File: src/rtl/control_sequencer.sv
// Multi-cycle control sequencer for the 16-bit bus datapath.
// Steps one-hot ticks T0..T3 and decodes IR into bus/enable strobes.
module control_sequencer #(
  parameter int NREGS = 16
) (
  input  logic             clk,
  input  logic             rst,
  input  logic             run,
  input  logic [15:0]      instr,
  input  logic             z_flag,
  output logic             ir_load,
  output logic [NREGS-1:0] r_out,
  output logic [NREGS-1:0] r_in,
  output logic             imm_out,
  output logic             din_out,
  output logic             a_in,
  output logic             g_in,
  output logic             g_out,
  output logic             alu_sub,
  output logic             addr_in,
  output logic             dout_in,
  output logic             w_en,
  output logic             done,
  output logic             halted,
  output logic [3:0]       tick
);

  typedef enum logic [3:0] {
    S_HALT = 4'b0000,
    S_T0   = 4'b0001,
    S_T1   = 4'b0010,
    S_T2   = 4'b0100,
    S_T3   = 4'b1000
  } state_e;

  typedef enum logic [2:0] {
    OP_MV, OP_MVI, OP_ADD, OP_SUB,
    OP_LD, OP_ST, OP_MVNZ, OP_HALT
  } op_e;

  state_e state_q, state_d;
  logic [15:0] ir_q, ir_d;

  op_e op;
  logic [3:0] rx, ry;
  logic [NREGS-1:0] rx_oh, ry_oh;
  logic unused_imm;

  assign op = op_e'(ir_q[15:13]);
  assign rx = ir_q[12:9];
  assign ry = ir_q[8:5];
  // immediate goes to the datapath sign-extender, not used here
  assign unused_imm = ^ir_q[4:0];

  // Out-of-range indices simply match no bit
  always_comb begin
    rx_oh = '0;
    ry_oh = '0;
    for (int i = 0; i < NREGS; i++) begin
      rx_oh[i] = (32'(rx) == i);
      ry_oh[i] = (32'(ry) == i);
    end
  end

  always_comb begin
    state_d = state_q;
    ir_d    = ir_q;
    unique case (state_q)
      S_T0: begin
        if (run) begin
          state_d = S_T1;
          ir_d    = instr;
        end
      end
      S_T1: begin
        case (op)
          OP_ADD, OP_SUB,
          OP_LD, OP_ST: state_d = S_T2;
          OP_HALT:      state_d = S_HALT;
          default:      state_d = S_T0;
        endcase
      end
      S_T2: state_d = (op == OP_ST) ? S_T0 : S_T3;
      S_T3: state_d = S_T0;
      default: state_d = S_HALT;
    endcase
  end

  always_ff @(posedge clk) begin
    if (rst) begin
      state_q <= S_T0;
      ir_q    <= '0;
    end else begin
      state_q <= state_d;
      ir_q    <= ir_d;
    end
  end

  assign tick = state_q;

  always_comb begin
    ir_load = 1'b0;
    r_out   = '0;
    r_in    = '0;
    imm_out = 1'b0;
    din_out = 1'b0;
    a_in    = 1'b0;
    g_in    = 1'b0;
    g_out   = 1'b0;
    alu_sub = 1'b0;
    addr_in = 1'b0;
    dout_in = 1'b0;
    w_en    = 1'b0;
    done    = 1'b0;
    halted  = 1'b0;
    if (!rst) begin
      unique case (state_q)
        S_T0: ir_load = run;
        S_T1: begin
          case (op)
            OP_MV: begin
              r_out = ry_oh;
              r_in  = rx_oh;
              done  = 1'b1;
            end
            OP_MVI: begin
              imm_out = 1'b1;
              r_in    = rx_oh;
              done    = 1'b1;
            end
            OP_ADD, OP_SUB: begin
              r_out = rx_oh;
              a_in  = 1'b1;
            end
            OP_LD, OP_ST: begin
              r_out   = ry_oh;
              addr_in = 1'b1;
            end
            OP_MVNZ: begin
              done = 1'b1;
              if (!z_flag) begin
                r_out = ry_oh;
                r_in  = rx_oh;
              end
            end
            default: done = 1'b1;
          endcase
        end
        S_T2: begin
          case (op)
            OP_ADD, OP_SUB: begin
              r_out   = ry_oh;
              g_in    = 1'b1;
              alu_sub = (op == OP_SUB);
            end
            OP_ST: begin
              r_out   = rx_oh;
              dout_in = 1'b1;
              w_en    = 1'b1;
              done    = 1'b1;
            end
            default: ;
          endcase
        end
        S_T3: begin
          case (op)
            OP_ADD, OP_SUB: begin
              g_out = 1'b1;
              r_in  = rx_oh;
              done  = 1'b1;
            end
            OP_LD: begin
              din_out = 1'b1;
              r_in    = rx_oh;
              done    = 1'b1;
            end
            default: ;
          endcase
        end
        default: halted = 1'b1;
      endcase
    end
  end

endmodule
File: config.mk
export PLATFORM = ihp-sg13g2
export DESIGN_NAME = control_sequencer
export DESIGN_NICKNAME = d
export VERILOG_FILES = /design/src/rtl/control_sequencer.sv
export SDC_FILE = /design/constraint.sdc
export NUM_CORES = 1
export LEC_CHECK = 0
export BUFFER_PORTS_ARGS = -buffer_cell sg13g2_buf_4
export CORE_MARGIN = 17
export CORE_UTILIZATION = 32
export DETAILED_ROUTE_END_ITERATION = 12
export PLACE_DENSITY = 0.55
export RECOVER_POWER = 100
export SLEW_MARGIN = 5
export SYNTH_ARGS = -nofsm -noshare
export SYNTH_HDL_FRONTEND = slang
export SYNTH_SLANG_ARGS = --single-unit
File: constraint.sdc
create_clock -name clk -period 1.3 [get_ports clk]
set_clock_uncertainty 0.15 [all_clocks]
set_input_delay 0.26 -clock clk [delete_from_list [all_inputs] [get_ports clk]]
set_output_delay 0.26 -clock clk [all_outputs]
set_load 0.02 [all_outputs]
==> impl_metrics.tcl, run 1 <==
set metrics [dict create \
    port_buffers 62 \
    ys_types 32 \
    multi_input_area_um2 1820 \
    route.metal4.wl_um 186 \
    fin_area_um2 5020 \
    end_kind "output pin" \
    crit_arrival_ns 1.32 \
    fillCellCount 479 \
    crit_fanout 5 \
    rsz0062_at_grt "true" \
    ys_warn_count 1 \
    r2r_start "tick[1]" \
    antennaDiodeCount 0 \
    drt_iter0_drc 127 \
    place_area_um2 4080 \
    crit_type "flop to output pin" \
    boundaryPins 68 \
    syn-cell-area_um2 2770 \
    slew_viol_final 0 \
    grt_pass1_vias 1909 \
    ant_nets 0 \
    avgRoutedWirePerCell_um 23.3 \
    dpl.hpwl_um 6280 \
    std_cell_rows 24 \
    holdCritPathClass "input port to flop" \
    syn_to_final_growth_pct 81.5 \
    status "finished with violations" \
    p_leak_nw 262 \
    vias 1900 \
    overflow 0 \
    coreArea_um2 8400 \
    dieArea_um2 16100 \
    cts_buffer_depth 2 \
    final-seq-area_um2 746 \
    cts_buffers 5 \
    hold_viol 0 \
    cts_tree "built" \
    route.detailed.drc 0 \
    start_util 0.329 \
    die_x_um 127 \
    crit_chain "or3_1 -> buf_1 -> nor4_2 -> a221oi_1 -> buf_4 -> buf_8 -> nor2b_2 -> buf_8" \
    highest_layer "Metal4" \
    period_needed_ns 1.73 \
    hold_start "instr[5]" \
    cp_common_cell "buf_8" \
    crit_start "tick[0]" \
    layout_commonest_cell "buf_1" \
    worstSetupStartpointType "flop" \
    timing.max_cap.violations 0 \
    worstPathRequired_ns 0.89 \
    layout_common_cells "buf_1, buf_4, o21ai_1, buf_8, nor2_1" \
    reg2reg_depth 9 \
    routed_wl_um 8510 \
    violations "setup timing" \
    cts_root_buffer "buf_4" \
    irDropWorstVdd_mv 2.38 \
    clkTransAtPathRegs_ns 0.04 \
    yosysSeqAreaShare 0.265 \
    critPathBufInv 4 \
    cp.depth 8 \
    grt_max_degree 9 \
    min_period_over_period 1.33 \
    grt_usage 0.0683 \
    worstMarginPinSlew_ns 0.216 \
    fin_ws_ns -0.425 \
    well_tap_count 0 \
    grt_pass1_wl_um 12200 \
    cts.sinks 15 \
    power.total_mw 1.25 \
    avgSynthCellArea_um2 13.3 \
    antenna_found_initial 0 \
    synth_ff_type "dfrbpq_1" \
    wl_metal3_um 3610 \
    die_h_um 127 \
    relSlewSlack 0.914 \
    drive_gt1_frac 0.393 \
    cp_top_family "simple AND/OR/NAND/NOR gates" \
    synth_seq_cells 15 \
    htreeDepth 2 \
    setup_violations 52 \
    viasPerCell 5.19 \
    drtPass1Iterations 4 \
    fmax_mhz 580 \
    clkLatencyLatePin_ns 0.18 \
    postSynthCellCount 208 \
    slowest_delay_ns 0.21 \
    drv_fanout 0 \
    globalplace.congestion 0.516 \
    wl_metal2_um 4710 \
    slowest_stage "dfrbpq_2" \
    nNetsFinal 385 \
    min_path_cells 3 \
    power.density_nw_per_um2 250 \
]
==> what timing repair did <==
action                                  CTS  global route
hold buffers                              0             0
endpoints found under the setup margin   52            55
setup buffers                            19            22
gates resized for setup                  35            57
pin swaps                                19            15
==> kinds of logic after synthesis <==
group / count (synthesis) / share of synthesized area
AOI/OAI and AO/OA: 44 / 0.153
xor gates and xnor gates: 1 / 0.00524
buffers and inverters: 18 / 0.117
other: 1 / 0.00262
muxes: 11 / 0.0721
DFF: 15 / 0.265
and+or+nand+nor: 118 / 0.385
==> metal layers <==
layer / up-vias / GRT usage
Metal4: 0 / 0
Metal5: - / 0
Metal2: 851 / 0.173
Metal3: 31 / 0.108
Metal1: 1018 / -
==> per-stage QoR <==
step	TNS, ns	setup WS [ns]	util	hold slack [ns]	instances
after floorplan	-7.05	-0.247	-	0.223	222
after global placement	-8.37	-0.271	0.485	0.266	329
after detailed placement	-8.99	-0.300	0.485	0.269	329
after CTS	-13.95	-0.386	0.543	0.166	354
after global routing	-19.82	-0.523	0.598	0.165	366
final	-15.41	-0.425	0.598	0.176	366
==> flip-flops by register name, indices dropped and copies added, names as in the netlist <==
register and flops:
tick 4, ir_q 11
==> Yosys cell counts (all sizes together) (3+ instances only) <==
| cell | instances | area share |
|---|---|---|
| nand4 | 3 | 0.012 |
| o21ai | 37 | 0.12 |
| a21oi | 3 | 0.012 |
| nor3 | 6 | 0.028 |
| nand3 | 7 | 0.023 |
| nand2 | 14 | 0.037 |
| nor2b | 34 | 0.11 |
| dfrbpq | 15 | 0.27 |
| nand3b | 3 | 0.014 |
| inv | 3 | 0.0059 |
| nand2b | 9 | 0.031 |
| mux2 | 11 | 0.072 |
| buf | 15 | 0.11 |
| nor2 | 31 | 0.081 |
| or2 | 3 | 0.0098 |
==> report_power, final <==
part	switching (mW)	internal [mW]
Combinational	0.123	0.167
Clock	0.125	0.161
Sequential	0.0212	0.657
Total	0.269	0.984
==> worst reg2reg max path: stages (launching register included) <==
cell and delay (ns):
dfrbpq_2 0.21, buf_2 0.09, buf_8 0.08, nor2_2 0.05, nand4_1 0.14, buf_1 0.13, buf_2 0.09, buf_8 0.09
mux2_1 0.14, nor2b_1 0.09
==> worst paths after layout <==
check | to | slack, ns
worst min register to register | ir_q[9] | 0.27
worst min-delay path | ir_q[5] | 0.18
worst max register to register | ir_q[14] | -0.09
worst max-delay path | r_in[1] | -0.43
==> final cells by class <==
type / instances / share of cell area
tie cells: 15 / 0.0217
flip-flops and latches: 15 / 0.148
repair buffers: 151 / 0.445
multi-input cells: 174 / 0.363
inverters: 3 / 0.00433
clock buffers: 7 / 0.0173
clock inverters: 1 / 0.00108
(Power assumes the default switching activity.)
==> inputs of run 2 (changes only) <==
--- a/config.mk
+++ b/config.mk
@@ -11,6 +11,7 @@
 export DETAILED_ROUTE_END_ITERATION = 12
 export PLACE_DENSITY = 0.55
 export RECOVER_POWER = 100
+export SETUP_SLACK_MARGIN = 0.5
 export SLEW_MARGIN = 5
 export SYNTH_ARGS = -nofsm -noshare
 export SYNTH_HDL_FRONTEND = slang
==> impl_metrics.tcl, run 2 (same netlist as run 1, synthesis figures left out) <==
set metrics [dict create \
    dpl.hpwl_um 6120 \
    rsz0062_at_grt "true" \
    die_x_um 127 \
    htreeDepth 2 \
    holdCritPathClass "input port to flop" \
    grt_max_degree 9 \
    layout_common_cells "buf_4, buf_1, o21ai_1" \
    period_needed_ns 1.69 \
    cts_root_buffer "buf_4" \
    overflow 0 \
    crit_fanout 5 \
    ant_nets 0 \
    p_leak_nw 262 \
    well_tap_count 0 \
    drtPass1Iterations 4 \
    grt_pass1_wl_um 12000 \
    crit_arrival_ns 1.28 \
    viasPerCell 5.09 \
    relSlewSlack 0.885 \
    end_kind "output pin" \
    cts_buffer_depth 2 \
    antennaDiodeCount 0 \
    grt_usage 0.0668 \
    vias 1877 \
    clkLatencyLatePin_ns 0.19 \
    drive_gt1_frac 0.420 \
    crit_start "tick[1]" \
    drt_iter0_drc 90 \
    pre_cts_ws_ns -0.322 \
    drv_fanout 0 \
    crit_type "flop to output pin" \
    wl_metal3_um 3480 \
    std_cell_rows 24 \
    boundaryPins 68 \
    start_util 0.329 \
    setup_violations 55 \
    cts_tree "built" \
    antenna_found_initial 0 \
    min_period_over_period 1.30 \
    fin_ws_ns -0.392 \
    worstPathRequired_ns 0.89 \
    coreArea_um2 8400 \
    status "finished with violations" \
    grt_pass1_vias 1890 \
    nNetsFinal 388 \
    slew_viol_final 0 \
    power.density_nw_per_um2 261 \
    port_buffers 62 \
    r2r_start "tick[1]" \
    worstSetupStartpointType "flop" \
    timing.max_cap.violations 0 \
    largest_reg_flops 11 \
    cts_buffers 5 \
    dieArea_um2 16100 \
    cts_hold_buf 0 \
    route.metal4.wl_um 105 \
    irDropWorstVdd_mv 4.41 \
    worstMarginPinSlew_ns 0.288 \
    die_h_um 127 \
    final_util 0.590 \
    hold_start "instr[8]" \
    top_register "ir_q" \
    syn_to_final_growth_pct 79.2 \
    clkTransAtPathRegs_ns 0.04 \
    avgRoutedWirePerCell_um 21.3 \
    fmax_mhz 591 \
    wl_metal2_um 4300 \
    hold_viol 0 \
    globalplace.congestion 0.491 \
    cts.sinks 15 \
    route.detailed.drc 0 \
    routed_wl_um 7880 \
    violations "setup timing" \
]
==> run 2: cell type report <==
| cell class | count | area [um^2] |
|---|---|---|
| Sequential cell | 15 | 748 |
| Inverter | 3 | 18.1 |
| Tie cell | 15 | 109 |
| Multi-Input combinational cell | 174 | 1840 |
| Fill cell | 482 | 3440 |
| Timing Repair Buffer | 154 | 2160 |
| Clock buffer | 7 | 87.1 |
| Clock inverter | 1 | 5.44 |
==> run 2: what timing repair did <==
item / in CTS / in global routing
setup buffers: 20 / 9
setup endpoints to repair: 63 / 63
pin swaps: 29 / 14
endpoints found under the hold margin: 0 / 0
resized for setup: 47 / 40
cloned: 0 / 0
==> run 2: stage by stage <==
step	std cells	power, mW	setup TNS (ns)	hold WS (ns)	cell area [um^2]
after global routing	369	1.35	-19.30	0.164	4960
after global placement	332	0.929	-9.11	0.268	4060
after floorplan	222	0.875	-7.06	0.224	3020
after CTS	360	1.28	-14.00	0.170	4560
final	369	1.29	-14.29	0.176	4960
after detailed placement	332	0.930	-10.31	0.264	4060
==> run 2: worst max-delay path, cell delays in order, from the launching register on <==
cell	delay (ns)
dfrbpq_2	0.20
or4_1	0.25
nor3_2	0.14
a21oi_2	0.10
buf_1	0.10
buf_1	0.06
o21ai_1	0.10
buf_4	0.13
==> run 2: power by group <==
part / switching [mW] / total, mW / internal (mW)
logic: 0.130 / 0.329 / 0.200
clock network: 0.126 / 0.287 / 0.161
registers: 0.0202 / 0.678 / 0.657
==> run 2: final timing paths <==
check	end	slack [ns]	cells after the start
worst max-delay path	r_out[11]	-0.39	7
worst min-delay path	ir_q[8]	0.18	3
worst max register to register	ir_q[9]	-0.11	10
worst min register to register	ir_q[8]	0.27	2
==> run 2: metal layers <==
layer   vias up  share of wire  GRT usage
Metal1     1029              -          -
Metal2      830           0.55      0.170
Metal3       18           0.44      0.105
Metal4        0          0.013          0
Metal5        -              0          0
